--- src/rtl/audio_codec_rjm_slave_if.sv ---
// Parallel and serial signal bundle between a right-justified audio master
// and the codec-side slave.
interface audio_codec_rjm_slave_if #(
    parameter int WD = 24
);
    logic          en_i;
    logic          codec_bclk_i;
    logic          codec_lrck_i;
    logic          dac_serial_data_i;
    logic [WD-1:0] adc_left_i;
    logic [WD-1:0] adc_right_i;
    logic          adc_valid_i;
    logic          adc_serial_data_o;
    logic          adc_req_o;
    logic [WD-1:0] dac_left_o;
    logic [WD-1:0] dac_right_o;
    logic          dac_valid_o;
    logic          frame_err_o;

    modport slave (
        input  en_i, codec_bclk_i, codec_lrck_i, dac_serial_data_i,
        input  adc_left_i, adc_right_i, adc_valid_i,
        output adc_serial_data_o, adc_req_o, dac_left_o, dac_right_o,
        output dac_valid_o, frame_err_o
    );

    modport master (
        output en_i, codec_bclk_i, codec_lrck_i, dac_serial_data_i,
        output adc_left_i, adc_right_i, adc_valid_i,
        input  adc_serial_data_o, adc_req_o, dac_left_o, dac_right_o,
        input  dac_valid_o, frame_err_o
    );
endinterface

--- src/rtl/audio_codec_rjm_slave.sv ---
// Right-justified codec slave: follows external bclk/lrck, serializes the ADC
// pair and deserializes the DAC line into a stereo pair.
module audio_codec_rjm_slave #(
    parameter int WD   = 24,
    parameter int SLOT = 32
) (
    input logic                    clk_i,
    input logic                    rst_ni,
    audio_codec_rjm_slave_if.slave bus
);
    localparam int              CW      = $clog2(SLOT);
    localparam int              IW      = (WD > 1) ? $clog2(WD) : 1;
    localparam logic [CW-1:0]   LAST    = CW'(SLOT - 1);
    localparam logic [CW:0]     PAD_END = (CW+1)'(SLOT - WD);
    localparam logic [CW:0]     N_END   = (CW+1)'(SLOT);
    localparam logic [CW:0]     N_TOP   = (CW+1)'(SLOT - 1);

    typedef enum logic [1:0] {IDLE, SYNC, RUN} state_t;

    // Bit n of a slot: leading padding zeros, then the word MSB first.
    function automatic logic tx_bit(input logic [WD-1:0] w, input logic [CW:0] n);
        if (n >= PAD_END && n < N_END) return w[IW'(N_TOP - n)];
        return 1'b0;
    endfunction

    logic r_bclk_p0, r_bclk_p1, r_bclk_p2;
    logic r_lrck_p0, r_lrck_p1;
    logic r_dat_p0, r_dat_p1;
    logic r_rise_p3, r_fall_p3, r_lrck_p3, r_dat_p3;

    // Stage p0/p1: two-flop synchronizers; p2: delayed bclk; p3: registered edges
    always_ff @(posedge clk_i or negedge rst_ni) begin
        if (!rst_ni) begin
            r_bclk_p0 <= 1'b0;
            r_bclk_p1 <= 1'b0;
            r_bclk_p2 <= 1'b0;
            r_lrck_p0 <= 1'b0;
            r_lrck_p1 <= 1'b0;
            r_dat_p0  <= 1'b0;
            r_dat_p1  <= 1'b0;
            r_rise_p3 <= 1'b0;
            r_fall_p3 <= 1'b0;
            r_lrck_p3 <= 1'b0;
            r_dat_p3  <= 1'b0;
        end else begin
            r_bclk_p0 <= bus.codec_bclk_i;
            r_bclk_p1 <= r_bclk_p0;
            r_bclk_p2 <= r_bclk_p1;
            r_lrck_p0 <= bus.codec_lrck_i;
            r_lrck_p1 <= r_lrck_p0;
            r_dat_p0  <= bus.dac_serial_data_i;
            r_dat_p1  <= r_dat_p0;
            r_rise_p3 <= r_bclk_p1 & ~r_bclk_p2;
            r_fall_p3 <= ~r_bclk_p1 & r_bclk_p2;
            r_lrck_p3 <= r_lrck_p1;
            r_dat_p3  <= r_dat_p1;
        end
    end

    state_t        r_state;
    logic [CW-1:0] r_cnt;
    logic          r_lrck_prev;
    logic [WD-1:0] r_rx, r_stage;
    logic [WD-1:0] r_hold_l, r_hold_r, r_tx_l, r_tx_r;
    logic [WD-1:0] r_dac_l, r_dac_r;
    logic          r_sdo, r_req, r_dval, r_ferr;

    logic          w_bound, w_up, w_down, w_cnt_last, w_tx_bit;
    logic [CW:0]   w_n;
    logic [WD-1:0] w_word;

    assign w_bound    = r_rise_p3 && (r_lrck_p3 != r_lrck_prev);
    assign w_up       = w_bound && r_lrck_p3;
    assign w_down     = w_bound && !r_lrck_p3;
    assign w_cnt_last = (r_cnt == LAST);
    assign w_n        = {1'b0, r_cnt} + (CW+1)'(1);
    assign w_word     = r_lrck_prev ? r_tx_l : r_tx_r;
    assign w_tx_bit   = tx_bit(w_word, w_n);

    // Stage p4: slot tracking, word transfer and serial output
    always_ff @(posedge clk_i or negedge rst_ni) begin
        if (!rst_ni) begin
            r_state     <= IDLE;
            r_cnt       <= '0;
            r_lrck_prev <= 1'b0;
            r_rx        <= '0;
            r_stage     <= '0;
            r_hold_l    <= '0;
            r_hold_r    <= '0;
            r_tx_l      <= '0;
            r_tx_r      <= '0;
            r_dac_l     <= '0;
            r_dac_r     <= '0;
            r_sdo       <= 1'b0;
            r_req       <= 1'b0;
            r_dval      <= 1'b0;
            r_ferr      <= 1'b0;
        end else begin
            r_req  <= 1'b0;
            r_dval <= 1'b0;
            r_ferr <= 1'b0;
            if (bus.adc_valid_i) begin
                r_hold_l <= bus.adc_left_i;
                r_hold_r <= bus.adc_right_i;
            end
            // lrck history is kept even while idle so re-enabling mid-slot
            // cannot mistake the current level for a fresh boundary.
            if (r_rise_p3) r_lrck_prev <= r_lrck_p3;

            if (!bus.en_i) begin
                r_state <= IDLE;
                r_cnt   <= '0;
                r_sdo   <= 1'b0;
            end else begin
                case (r_state)
                    IDLE: begin
                        r_state <= SYNC;
                        r_sdo   <= 1'b0;
                    end
                    SYNC: begin
                        r_sdo <= 1'b0;
                        if (r_rise_p3) begin
                            r_rx  <= {r_rx[WD-2:0], r_dat_p3};
                            r_cnt <= w_bound ? '0 : r_cnt + CW'(1);
                            if (w_up) begin
                                r_state <= RUN;
                                r_tx_l  <= r_hold_l;
                                r_tx_r  <= r_hold_r;
                                r_req   <= 1'b1;
                            end
                        end
                    end
                    RUN: begin
                        if (r_rise_p3) begin
                            r_rx <= {r_rx[WD-2:0], r_dat_p3};
                            if (w_bound) begin
                                r_cnt <= '0;
                                if (!w_cnt_last) begin
                                    r_ferr  <= 1'b1;
                                    r_state <= SYNC;
                                    r_stage <= '0;
                                    r_sdo   <= 1'b0;
                                end else if (w_down) begin
                                    r_stage <= r_rx;
                                end else begin
                                    r_dac_r <= r_rx;
                                    r_dac_l <= r_stage;
                                    r_dval  <= 1'b1;
                                    r_tx_l  <= r_hold_l;
                                    r_tx_r  <= r_hold_r;
                                    r_req   <= 1'b1;
                                end
                            end else if (w_cnt_last) begin
                                r_ferr  <= 1'b1;
                                r_state <= SYNC;
                                r_stage <= '0;
                                r_sdo   <= 1'b0;
                                r_cnt   <= r_cnt + CW'(1);
                            end else begin
                                r_cnt <= r_cnt + CW'(1);
                            end
                        end
                        if (r_fall_p3) r_sdo <= w_tx_bit;
                    end
                    default: r_state <= IDLE;
                endcase
            end
        end
    end

    assign bus.adc_serial_data_o = r_sdo;
    assign bus.adc_req_o         = r_req;
    assign bus.dac_left_o        = r_dac_l;
    assign bus.dac_right_o       = r_dac_r;
    assign bus.dac_valid_o       = r_dval;
    assign bus.frame_err_o       = r_ferr;
endmodule

--- src/flat_wrapper.sv ---
// flat-port wrapper written by rule: the top's interface ports become plain ports
module audio_codec_rjm_slave_flat 
#(
    parameter int WD   = 24,
    parameter int SLOT = 32
)
  (clk_i, rst_ni, bus_en_i, bus_codec_bclk_i, bus_codec_lrck_i, bus_dac_serial_data_i, bus_adc_left_i, bus_adc_right_i, bus_adc_valid_i, bus_adc_serial_data_o, bus_adc_req_o, bus_dac_left_o, bus_dac_right_o, bus_dac_valid_o, bus_frame_err_o);
  audio_codec_rjm_slave_if #(.WD(WD)) bus_i ();
  input logic clk_i;
  input logic rst_ni;
  input wire logic [$bits(bus_i.en_i)-1:0] bus_en_i;
  input wire logic [$bits(bus_i.codec_bclk_i)-1:0] bus_codec_bclk_i;
  input wire logic [$bits(bus_i.codec_lrck_i)-1:0] bus_codec_lrck_i;
  input wire logic [$bits(bus_i.dac_serial_data_i)-1:0] bus_dac_serial_data_i;
  input wire logic [$bits(bus_i.adc_left_i)-1:0] bus_adc_left_i;
  input wire logic [$bits(bus_i.adc_right_i)-1:0] bus_adc_right_i;
  input wire logic [$bits(bus_i.adc_valid_i)-1:0] bus_adc_valid_i;
  output wire logic [$bits(bus_i.adc_serial_data_o)-1:0] bus_adc_serial_data_o;
  output wire logic [$bits(bus_i.adc_req_o)-1:0] bus_adc_req_o;
  output wire logic [$bits(bus_i.dac_left_o)-1:0] bus_dac_left_o;
  output wire logic [$bits(bus_i.dac_right_o)-1:0] bus_dac_right_o;
  output wire logic [$bits(bus_i.dac_valid_o)-1:0] bus_dac_valid_o;
  output wire logic [$bits(bus_i.frame_err_o)-1:0] bus_frame_err_o;
  assign bus_i.en_i = bus_en_i;
  assign bus_i.codec_bclk_i = bus_codec_bclk_i;
  assign bus_i.codec_lrck_i = bus_codec_lrck_i;
  assign bus_i.dac_serial_data_i = bus_dac_serial_data_i;
  assign bus_i.adc_left_i = bus_adc_left_i;
  assign bus_i.adc_right_i = bus_adc_right_i;
  assign bus_i.adc_valid_i = bus_adc_valid_i;
  assign bus_adc_serial_data_o = bus_i.adc_serial_data_o;
  assign bus_adc_req_o = bus_i.adc_req_o;
  assign bus_dac_left_o = bus_i.dac_left_o;
  assign bus_dac_right_o = bus_i.dac_right_o;
  assign bus_dac_valid_o = bus_i.dac_valid_o;
  assign bus_frame_err_o = bus_i.frame_err_o;
  audio_codec_rjm_slave #(.WD(WD), .SLOT(SLOT)) u_core (.clk_i(clk_i), .rst_ni(rst_ni), .bus(bus_i));
endmodule
--- config.mk ---
export PLATFORM = asap7
export DESIGN_NAME = audio_codec_rjm_slave_flat
export DESIGN_NICKNAME = d
export VERILOG_FILES = /design/src/rtl/audio_codec_rjm_slave_if.sv /design/src/rtl/audio_codec_rjm_slave.sv /design/src/flat_wrapper.sv
export SDC_FILE = /design/constraint.sdc
export NUM_CORES = 1
export LEC_CHECK = 0
export BUFFER_PORTS_ARGS = -buffer_cell BUFx2_ASAP7_75t_R
export CORE_UTILIZATION = 59
export CORNER = TC
export CTS_CLUSTER_DIAMETER = 10
export DETAILED_ROUTE_END_ITERATION = 8
export PLACE_DENSITY = 0.81
export SYNTH_ARGS = -nofsm -noshare
export SYNTH_HDL_FRONTEND = slang
export SYNTH_SLANG_ARGS = --single-unit
export TNS_END_PERCENT = 20
--- constraint.sdc ---
# times in ps, capacitances in fF
create_clock -name clk_i -period 625 [get_ports clk_i]
set_clock_uncertainty 15 [all_clocks]
set_input_delay 93.75 -clock clk_i [delete_from_list [all_inputs] [get_ports clk_i]]
set_output_delay 93.75 -clock clk_i [all_outputs]
set_load 1 [all_outputs]
# ---- After elaboration in Yosys (flattened, before gate mapping)
# Index checks and enable logic that the tools add are counted.
dict set report word_totals {
  romBits 0
  mem_bits_rw 0
  latch_bits 0
  out_inout_bits 52
  mem_count 0
  reg_bits 215
  inputBits 55
  word_cells 135
}
dict set report op_classes {
  mul 0
  div_mod_pow 0
  bitwise 5
  n_addsub 3
  n_shift 0
  n_reduce_logical 17
  n_lt_le_gt_ge 3
  eq_ne 22
  mux 59
}
# operator n
set ops {}
lappend ops {{$mux 24} 17}
lappend ops {{$pmux 24 s2} 2}
lappend ops {{$mux 1} 25}
lappend ops {{$mux 5} 4}
lappend ops {{$mux 2} 7}
lappend ops {{$ne 2x1->1 const B} 6}
lappend ops {{$ne 3x2->1 const B} 4}
lappend ops {{$reduce_and 5->1} 2}
lappend ops {{$ne 4x2->1 const B} 2}
lappend ops {{$reduce_and 8->1} 1}
lappend ops {{$add 5x1->6 const B} 1}
lappend ops {{$ge 6x4->1 const B} 1}
lappend ops {{$lt 5x6->1 const B} 1}
lappend ops {{$lt 6x6->1 const B} 1}
lappend ops {{$pmux 2 s3} 1}
lappend ops {{$reduce_and 6->1} 1}
lappend ops {{$add 5x1->5 const B} 1}
lappend ops {{$bmux 1 s5} 1}
lappend ops {{$eq 5x5->1 const B} 1}
lappend ops {{$ne 5x2->1 const B} 1}
lappend ops {{$ne 5x4->1 const B} 1}
lappend ops {{$sub 5x5->5 const A} 1}
lappend ops {{$logic_and 1x1->1} 4}
lappend ops {{$ne 2x2->1 const B} 2}
lappend ops {{other kinds (15)} 21}

# ---- Depth between registers and ports, before layout
# Gate-level depths: netlist of run 1.
dict set report depth {
  ltp_word 9
  depth_mapped 8
}

# ---- Worst setup path before layout of run 1
# OpenSTA, ideal clock, no wires.
dict set report synth_path {
  kind {register to register}
  start {register u_core.r_cnt[2]}
  end {register u_core.r_tx_r[3]}
  period_less_slack_ps 367.9
  setup_ps 25.8
  arrival_ps 327.1
  n_path_buf 2
  path_slack_ps 257.1
  stages_incl_launch_ff 8
  path_cell_list {DFFASRHQNx1 OR3x1 OR4x1 OR5x1 BUFx3 BUFx2 AND3x1 AOI21x1}
}
dict set report synth_between {
  elab_chain_len 3
}
# item line_no
set synth_rtl {}
lappend synth_rtl {{start, declared} audio_codec_rjm_slave.sv:61} ;# logic [CW-1:0] r_cnt;
lappend synth_rtl {{start signal, assigned} audio_codec_rjm_slave.sv:124} ;# r_cnt <= w_bound ? '0 : r_cnt + CW'(1);
lappend synth_rtl {{start signal, assigned} audio_codec_rjm_slave.sv:158} ;# r_cnt <= r_cnt + CW'(1);
lappend synth_rtl {{start signal, assigned} audio_codec_rjm_slave.sv:160} ;# r_cnt <= r_cnt + CW'(1);
lappend synth_rtl {{$eq 5x5->1} audio_codec_rjm_slave.sv:75} ;# assign w_cnt_last = (r_cnt == LAST);
lappend synth_rtl {{$ne 2x1->1 (no source line)} n/a}
lappend synth_rtl {{$reduce_and 8->1 (no source line)} n/a}
lappend synth_rtl {{end signal, assigned} audio_codec_rjm_slave.sv:128} ;# r_tx_r <= r_hold_r;
lappend synth_rtl {{end signal, assigned} audio_codec_rjm_slave.sv:150} ;# r_tx_r <= r_hold_r;
lappend synth_rtl {{end, declared} audio_codec_rjm_slave.sv:64} ;# logic [WD-1:0] r_hold_l, r_hold_r, r_tx_l, r_tx_r;
# No other way between the ends.
# A chain may end at the register's enable or synchronous reset.

# ---- Final worst setup path of run 1
dict set report layout_path {
  start {register u_core.r_cnt[0]}
  end {register u_core.r_tx_l[9]}
}
dict set report layout_between {
  elab_chain_len 3
}
# item line_no
set layout_rtl {}
lappend layout_rtl {{$eq 5x5->1} audio_codec_rjm_slave.sv:75}
lappend layout_rtl {{$ne 2x1->1 (no source line)} n/a}
lappend layout_rtl {{$reduce_and 8->1 (no source line)} n/a}
lappend layout_rtl {{end signal, assigned} audio_codec_rjm_slave.sv:127} ;# r_tx_l <= r_hold_l;
lappend layout_rtl {{end signal, assigned} audio_codec_rjm_slave.sv:149} ;# r_tx_l <= r_hold_l;
lappend layout_rtl {{end, declared} audio_codec_rjm_slave.sv:64}
# No other way between the ends.

==> reports/qor.yml, run 1 <==
status: "complete, but fails checks"
violations: "negative hold slack, max-slew violations"
cts_resized: 0
yosysWarningCount: 1
syn_inst: 860
path_cells: "OR3x1, OR4x1, OR5x1, BUFx3, NAND2x1, BUFx3, AOI21x1"
nets: 1260
routed_wl_um: 2390
dr_wl_m3_um: 1250
dieArea_um2: 302
grt_remaining_overflow: 0
clk_latency_ps: 95
antenna_left: 0
area_growth_pct: 18.4
cp.required_ps: 695
power_density_nw_per_um2: 5190
grt_pass1_wl_um: 3900
r2r-start: "u_core.r_cnt[0]$_DFFE_PN0P_"
n_antenna_cell: 0
worst-path-max-fanout: 49
hold_path.class: "in -> async"
die_h_um: 17.4
hold_violations: 3
drt_iter0_drc: 178
rsz0062_at_grt: "false"
leakage_nw: 108
grt_usage_pct: 9.53
crit_type: "reg -> reg"
setup_viol: 0
cp-end-kind: "register"
critical_path_arrival_ps: 593
whs_ps: -6.58
yosys.area.top_type: "DFFASRHQNx1"
syn_area_per_cell_um2: 0.162
ir_worst_vdd_v: 0.00203
start_util_pct: 60.1
final.setup.tns_ps: 0
postCtsHoldBufs: 15
finalCritPeriodShare_pct: 83.7
gr-usage-m4_pct: 2.28
wl_m2_um: 849
num_vias: 8831
startpoint: "u_core.r_cnt[0]$_DFFE_PN0P_"
gp_congestion: 0.598
cp_num_buf_inv: 2
rows: 56
slowest_delay_ps: 101
htree_levels: 1
power_uw: 857
synth_top_area_share_pct: 58.4
port_buffers: 106
crit_path_start_kind: "register"
clkTransAtPathRegs_ps: 16
yosysSeqAreaShare_pct: 58.4
cpLargestDelayFamily: "simple AND/OR/NAND/NOR gates"
wl_per_cell_um: 1.80
synth_cell_types: 29
cts_sinks: 215
vias_per_cell: 6.65
grtUsagem2_pct: 22.6
wl_m4_um: 217
fmax_mhz: 1910
cts-buffers-inserted: 25
first_pass_iters: 4
crit_path_top_delay_cell: "DFFASRHQNx1"
post-route-min-period_ps: 523
grt_pass1_vias: 8090
syn_area_um2: 139
placeableCoreArea_um2: 232
crit_top_cell: "BUFx3"
drv_cap: 0
die_w_um: 17.4
top_usage_layer: "M2"
clock_path_buffers: 3
grt_max_degree: 127
synth_area_leaders: "DFFASRHQNx1 58%, AOI21x1 6.5%, AND3x1 4.6%"
ioPinCount: 107
hpwl_um: 1610
route.detailed.drc: 0
tightest_slew_ps: 386
cts_tree: "built"
relSlewSlack_pct: -20.8
drv_slew: 76
post-cts-setup-buffers: 0
final_layout_size_suffix_gt1_share_pct: 24.6
synth-seq-cells: 215
root_buffer: "BUFx4"
m3_usage_pct: 19.7
==> path summary, 6_finish.rpt <==
path	end	slack, ps	depth (start not counted)
min	u_core.bus.dac_left_o[18]$_DFFE_PN0P_	-7	2
max in group asynchronous	u_core.r_rx[23]$_DFFE_PN0P_	359	3
max	u_core.r_tx_l[9]$_DFFE_PN0P_	102	7
min in group clk_i	u_core.r_hold_r[1]$_DFFE_PN0P_	5	2
max reg2reg	u_core.r_tx_l[9]$_DFFE_PN0P_	102	7
min reg2reg	u_core.r_lrck_p3$_DFF_PN0_	30	1
==> flip-flops by register name (all words and copies together), names as in the netlist, 2 cells and up <==
name	cells
u_core.r_cnt	5
u_core.r_stage	24
u_core.r_hold_l	24
u_core.r_tx_r	24
u_core.bus.dac_right_o	24
u_core.r_state	2
u_core.r_tx_l	24
u_core.r_rx	24
u_core.r_hold_r	24
u_core.bus.dac_left_o	24
==> metal layers <==
metal | part of all wire (%) | vias up
M7 | 0 | -
M2 | 36 | 4934
M3 | 52 | 495
M4 | 9.1 | 81
M6 | 0 | 0
M5 | 2.8 | 0
M1 | - | 3321
==> Yosys cell counts <==
library cell	count
OR4x1	3
BUFx6f	1
BUFx4f	3
NOR2x1	51
INVx2	1
DFFASRHQNx1	215
AND4x1	2
NAND3x1	1
OR3x1	30
XOR2x2	1
OA211x2	10
OAI21x1	28
AO221x1	3
NAND2x1	67
AND3x1	73
OA21x2	53
TIEHIx1	1
AND2x2	17
AO33x2	2
BUFx2	54
AOI21x1	78
OAI22x1	8
OR2x2	5
AO32x1	3
OR5x1	3
AO21x1	57
BUFx3	4
XNOR2x2	6
INVx1	80
==> where the power goes <==
| part | internal, mW | switching, mW | leakage [nW] | total, mW |
|---|---|---|---|---|
| clock | 0.158 | 0.131 | 7.01 | 0.289 |
| sequential | 0.395 | 0.0351 | 40.1 | 0.430 |
| combinational | 0.0660 | 0.0713 | 61.4 | 0.137 |
| total | 0.619 | 0.237 | 108 | 0.857 |
==> metrics by stage <==
stage	setup slack (ps)	utilization, %	instance area [um^2]	instances
CTS	115	70.1	163	1293
finish	102	71.2	165	1328
global placement	120	67.3	156	1240
global route	90.2	71.2	165	1328
detailed placement	119	67.3	156	1240
floorplan	257	-	149	1074
==> layout make-up <==
class,count,area (um^2)
Inverter,81,3.57
Multi-Input combinational cell,501,49.6
Tap cell,112,3.27
Tie cell,215,9.40
Sequential cell,215,81.5
Fill cell,1149,66.7
Timing Repair Buffer,166,12.5
Clock buffer,38,5.41
==> cell families (layout without fill, tap and decap cells) <==
family,count (synthesis),after routing,synth area share (%)
buffers and inverters,143,285,5.98
AO/OA/AOI/OAI,242,242,18.8
XOR/XNOR,7,7,0.805
flip-flops,215,215,58.4
AND/OR/NAND/NOR,252,252,16.0
other,1,215,0.0314
==> layout by cell type, fill, tap and decap left out, drive strengths merged <==
cell type and count:
BUF 204, AO33 2, AO21 57, AO221 3, OAI22 8, OA211 10, AND2 17, OR2 5
AOI21 78, OR5 3, NOR2 51, OAI21 28, OR3 30, OA21 53, DFFASRHQN 215, XOR2 1
TIEHI 215, INV 81, XNOR2 6, AO32 3, NAND3 1, NAND2 67, AND3 73, OR4 3
AND4 2
Note: power is estimated with default switching activity, not from simulation.
==> inputs of run 2 (changes only) <==
==> constraint.sdc (replaced) <==
# times in ps, capacitances in fF
create_clock -name clk_i -period 540 [get_ports clk_i]
set_clock_uncertainty 15 [all_clocks]
set_input_delay 81 -clock clk_i [delete_from_list [all_inputs] [get_ports clk_i]]
set_output_delay 81 -clock clk_i [all_outputs]
set_load 1 [all_outputs]
==> run 2 against run 1 <==
The run ends with negative hold slack unresolved; routed wire length is 0.17% higher; design area is 0.95% higher; via count is 1.3% higher; core utilization is 0.68 points higher; critical path depth is 1 lower; die area stayed put; sequential cell count stayed put; sequential share of layout area is 0.47 points lower.
==> reports/qor.yml, run 2 (synthesized netlist as in run 1, its figures left out) <==
status: "complete, but fails checks"
violations: "negative hold slack"
cts_tree: "built"
p_sw_uw: 280  # +18%
critical_path_arrival_ps: 507  # -86 ps
rsz0062_at_grt: "false"
hold_violations: 3  # unchanged
clock_path_buffers: 3  # unchanged
comb_power_share_pct: 15.6  # -0.4 points
post-route-min-period_ps: 448  # -74.6 ps
r2r_end: "u_core.bus.dac_right_o[20]$_DFFE_PN0P_"
post-cts-setup-buffers: 0  # unchanged
crit_path_start_kind: "register"
sequentialPowerShare_pct: 48.4  # -1.8 points
worst-path-max-fanout: 97  # +98%
gp_congestion: 0.602  # +0.55%
final.setup.tns_ps: 0  # unchanged
dieArea_um2: 302  # unchanged
r2r-start: "u_core.r_cnt[0]$_DFFE_PN0P_"
hpwl_um: 1600  # -0.95%
wl_m4_um: 234  # +7.8%
vias_per_cell: 6.67  # +0.36%
reg2regPathDepth: 6  # -1
htree_levels: 1  # unchanged
root_buffer: "BUFx4"
cp-end-kind: "register"
nets: 1267  # +0.56%
cts-buffers-inserted: 25  # unchanged
whs_ps: -9.30  # -2.72 ps
swShare_pct: 27.3  # -0.37 points
cp.required_ps: 598  # -96 ps
drt_iter0_drc: 304  # +71%
dr.max_layer_used: "M5"
cts_sinks: 215  # unchanged
grt_remaining_overflow: 0  # unchanged
tightest_slew_ps: 232  # -154 ps
first_pass_iters: 4  # unchanged
power_density_nw_per_um2: 6160  # +19%
finalCritPeriodShare_pct: 83.0  # -0.65 points
hold_path.class: "in -> async"
route.detailed.drc: 0  # unchanged
grt_usage_pct: 9.58  # +0.047 points
area_growth_pct: 19.6
grt_pass1_vias: 8183  # +1.1%
power.internal_uw: 747  # +21%
r2r_setup_slack_ps: 92  # -10 ps
grt_pass1_wl_um: 3950  # +1.2%
leakage_nw: 111  # +2.0%
ir_worst_vdd_v: 0.00314  # +55%
relSlewSlack_pct: 27.4  # +48 points
antenna_left: 0  # unchanged
wl_per_cell_um: 1.78  # -0.73%
final_core_util_pct: 71.9  # +0.68 points
clkTransAtPathRegs_ps: 17  # about the same
start_util_pct: 60.1  # unchanged
rows: 56  # unchanged
final_layout_size_suffix_gt1_share_pct: 25.3  # +0.74 points
drv_slew: 0  # -100%
die_w_um: 17.4  # unchanged
port_buffers: 106  # unchanged
clk_latency_ps: 96  # about the same
routed_wl_um: 2390  # +0.17%
wl_m2_um: 838  # -1.3%
ioPinCount: 107  # unchanged
num_vias: 8943  # +1.3%
placeableCoreArea_um2: 232  # unchanged
crit_type: "reg -> reg"
grt_max_degree: 108  # -15%
n_antenna_cell: 0  # unchanged
dr_wl_m3_um: 1240  # -0.80%
die_h_um: 17.4  # unchanged
setup_viol: 0  # unchanged
fmax_mhz: 2230  # +17%
p_clk_share_pct: 36.0  # +2.3 points
final_cell_mix: "215 x DFFASRHQNx1, 215 x TIEHIx1, 172 x BUFx2, 80 x INVx1, 78 x AOI21x1"
drv_cap: 0  # unchanged
==> run 2: cell count changes in the layout (fill, tap and decap cells not counted), sizes merged <==
| cell | previous run | this run |
|---|---|---|
| BUF | 204 | 216 |
==> run 2: how the worst max path moves through the flow <==
| stage | start | endpoint |
|---|---|---|
| after floorplan | u_core.r_cnt[2]$_DFFE_PN0P_ | u_core.r_tx_r[3]$_DFFE_PN0P_ |
| after global placement | u_core.r_cnt[1]$_DFFE_PN0P_ | u_core.r_tx_l[1]$_DFFE_PN0P_ |
| after detailed placement | u_core.r_cnt[0]$_DFFE_PN0P_ | u_core.r_tx_l[20]$_DFFE_PN0P_ |
| after CTS | u_core.r_cnt[0]$_DFFE_PN0P_ | u_core.bus.dac_right_o[1]$_DFFE_PN0P_ |
| after global routing | u_core.r_cnt[0]$_DFFE_PN0P_ | u_core.bus.dac_left_o[21]$_DFFE_PN0P_ |
| final | u_core.r_cnt[0]$_DFFE_PN0P_ | u_core.bus.dac_right_o[20]$_DFFE_PN0P_ |
==> run 2: final cells by class <==
cell class                      instances  area (um^2)
Clock buffer                           43         6.24
Fill cell                            1191         65.1
Timing Repair Buffer                  173         13.2
Sequential cell                       215         81.5
Tap cell                              112         3.27
Multi-Input combinational cell        501         49.6
Tie cell                              215         9.40
Inverter                               81         3.57
==> run 2: routing by layer <==
layer | global-route usage (%) | up-vias
M7 | 0 | -
M3 | 19.6 | 546
M5 | 2.24 | 0
M6 | 0 | 0
M4 | 2.31 | 90
M2 | 23.0 | 4967
M1 | - | 3340
==> run 2: critical path, cell delays in order, from the launching register on <==
cell and delay, ps:
DFFASRHQNx1 103, OR3x1 54, OR4x1 52, OR5x1 65
INVx3 12, BUFx10 34, OA21x2 45
==> run 2: metrics by stage <==
stage	instance area (um^2)	hold slack, ps	std cells	worst slack [ps]	power (mW)
2_1_floorplan	149	31.6	1074	172	0.620
3_3_place_gp	156	32.3	1240	117	0.656
3_5_place_dp	156	32.4	1240	115	0.659
4_1_cts	167	3.35	1338	112	1.03
5_1_grt	167	0.264	1340	86.9	1.06
6_report	167	-9.30	1340	91.6	1.03
==> run 2: timing repair <==
action                                 4_1_cts  5_1_grt
endpoints found under the hold margin       96        2
gates resized for setup                      0        0
hold buffers                                55        2
==> run 2: power groups by stage <==
stage | combinational [mW] | sequential [mW] | clock (mW)
after floorplan | 0.124 | 0.496 | 0
after global placement | 0.149 | 0.506 | 0
after CTS | 0.160 | 0.498 | 0.372
final | 0.160 | 0.497 | 0.370
after global routing | 0.170 | 0.500 | 0.389
after detailed placement | 0.153 | 0.506 | 0
==> inputs of run 3 (changes only) <==
--- a/config.mk
+++ b/config.mk
@@ -6,11 +6,11 @@
 export NUM_CORES = 1
 export LEC_CHECK = 0
 export BUFFER_PORTS_ARGS = -buffer_cell BUFx2_ASAP7_75t_R
-export CORE_UTILIZATION = 59
+export CORE_UTILIZATION = 54
 export CORNER = TC
 export CTS_CLUSTER_DIAMETER = 10
 export DETAILED_ROUTE_END_ITERATION = 8
-export PLACE_DENSITY = 0.81
+export PLACE_DENSITY = 0.78
 export SYNTH_ARGS = -nofsm -noshare
 export SYNTH_HDL_FRONTEND = slang
 export SYNTH_SLANG_ARGS = --single-unit
==> constraint.sdc (replaced) <==
# times in ps, capacitances in fF
create_clock -name clk_i -period 371 [get_ports clk_i]
set_clock_uncertainty 15 [all_clocks]
set_input_delay 55.65 -clock clk_i [delete_from_list [all_inputs] [get_ports clk_i]]
set_output_delay 55.65 -clock clk_i [all_outputs]
set_load 1 [all_outputs]
==> run 3 against run 2 <==
First-iteration DRC count decreased by 17%; routed wire length increased by 11%; combinational power increased by 67%; sequential power increased by 45%; the run now ends clean; global-route usage increased by 0.45 points; via count increased by 6.0%; register-to-register slack got worse by 76 ps; final cell count increased by 10%.
==> reports/qor.yml, run 3 (synthesized netlist as in run 1, its figures left out) <==
status: "completed"
ir_worst_vdd_v: 0.00480  # +53%
setup_viol: 0  # unchanged
grt_pass1_vias: 8987  # +9.8%
n_antenna_cell: 0  # unchanged
final_layout_size_suffix_gt1_share_pct: 32.4  # +7.1 points
nets: 1396  # +10%
routed_wl_um: 2650  # +11%
crit_path_top_delay_cell: "OR5x1"
postCtsHoldBufs: 162  # +190%
drt_iter0_drc: 251  # -17%
area_growth_pct: 27.2
slowest_delay_ps: 67  # -36 ps
path_cells: "OR3x1, OR4x1, OR5x1, INVx3, BUFx6f, OA21x2"
port_buffers: 106  # unchanged
start_util_pct: 54.6  # -5.6 points
clkTransAtPathRegs_ps: 16  # about the same
mostFrequentLayoutCell: "BUFx2"
cp-end-kind: "register"
hold_path.class: "in -> async"
cts-buffers-inserted: 25  # unchanged
first_pass_iters: 4  # unchanged
grt_remaining_overflow: 0  # unchanged
post-route-min-period_ps: 355  # -93.2 ps
cts_sinks: 215  # unchanged
post-cts-setup-buffers: 0  # unchanged
power_density_nw_per_um2: 8640  # +40%
final.setup.tns_ps: 0  # unchanged
hold_violations: 0  # -3
finalCritPeriodShare_pct: 95.7  # +13 points
crit_type: "reg -> reg"
critical_path_arrival_ps: 418  # -89 ps
cp.required_ps: 433  # -165 ps
drv_cap: 0  # unchanged
route.detailed.drc: 0  # unchanged
relSlewSlack_pct: 45.7  # +18 points
worst-path-max-fanout: 42  # -57%
num_vias: 9480  # +6.0%
clock_path_buffers: 3  # unchanged
final_cell_mix: "275 x BUFx2, 215 x DFFASRHQNx1, 215 x TIEHIx1, 80 x INVx1, 78 x AOI21x1"
clk_latency_ps: 95  # about the same
rsz0062_at_grt: "false"
grt_usage_pct: 10.0  # +0.45 points
grt_max_degree: 89  # -18%
power_mw: 1.53  # +49%
die_h_um: 18.1  # +4.0%
vias_per_cell: 6.43  # -3.7%
fmax_mhz: 2820  # +26%
crit_path_start_kind: "register"
htree_levels: 1  # unchanged
tightest_slew_ps: 174  # -58.6 ps
grt_pass1_wl_um: 4380  # +11%
ioPinCount: 107  # unchanged
cts_tree: "built"
gp_congestion: 0.587  # -2.4%
rows: 59  # +5.4%
dieArea_um2: 327  # +8.2%
hpwl_um: 1740  # +8.7%
wl_per_cell_um: 1.79  # +0.54%
placeableCoreArea_um2: 255  # +10%
root_buffer: "BUFx4"
drv_slew: 0  # unchanged
leakage_nw: 123  # +11%
antenna_left: 0  # unchanged
die_w_um: 18.1  # +4.0%
==> run 3: final cells by class <==
class	instances	area (um^2)
clock buffers	43	6.31
fillers	1238	78.2
inverters	81	3.57
multi-input cells	501	49.6
flip-flops and latches	215	81.5
well taps	118	3.44
tie cells	215	9.40
repair buffers	302	23.5
==> run 3: worst max-delay path, delay by kind of cell (launching register included) <==
family	cells	cell delay, ps
AND/OR/NAND/NOR	3	153
flip-flops	1	61
buffers and inverters	2	55
AO/OA/AOI/OAI	1	36
==> run 3: stage by stage <==
stage                     hold slack [ps]  std cells  util (%)  cell area (um^2)  setup slack, ps
after global routing                 8.92       1475      69.4               177             7.17
after global placement               32.6       1270      62.3               159             21.9
after detailed placement             32.4       1270      62.3               159             17.6
after floorplan                      19.5       1074         -               149             3.10
after CTS                            10.5       1475      69.4               177             19.8
final                                12.9       1475      69.4               177             15.8
==> run 3: final timing paths <==
kind                            slack (ps)  cells after the start                   startpoint                                    end
worst max-delay path                    16                      6  u_core.r_cnt[2]$_DFFE_PN0P_  u_core.bus.dac_right_o[2]$_DFFE_PN0P_
worst min-delay path                    13                      5                       rst_ni            u_core.r_rx[19]$_DFFE_PN0P_
worst max register to register          16                      6  u_core.r_cnt[2]$_DFFE_PN0P_  u_core.bus.dac_right_o[2]$_DFFE_PN0P_
worst min register to register          29                      1   u_core.r_lrck_p1$_DFF_PN0_             u_core.r_lrck_p3$_DFF_PN0_
max in group asynchronous              253                      5                       rst_ni        u_core.r_hold_l[16]$_DFFE_PN0P_
min in group clk_i                      14                      5           bus_adc_left_i[11]        u_core.r_hold_l[11]$_DFFE_PN0P_
==> run 3: layer usage <==
metal	GRT usage, %	up-vias	wire, um
M1	-	3598	-
M2	23.1	5271	910
M3	21.7	533	1410
M4	2.43	78	257
M5	1.88	0	66
M6	0	0	0
M7	0	-	0
==> run 3: where the power goes <==
group / switching, mW / internal [mW] / total, mW
clock: 0.230 / 0.314 / 0.544
sequential: 0.0573 / 0.665 / 0.722
combinational: 0.131 / 0.136 / 0.267
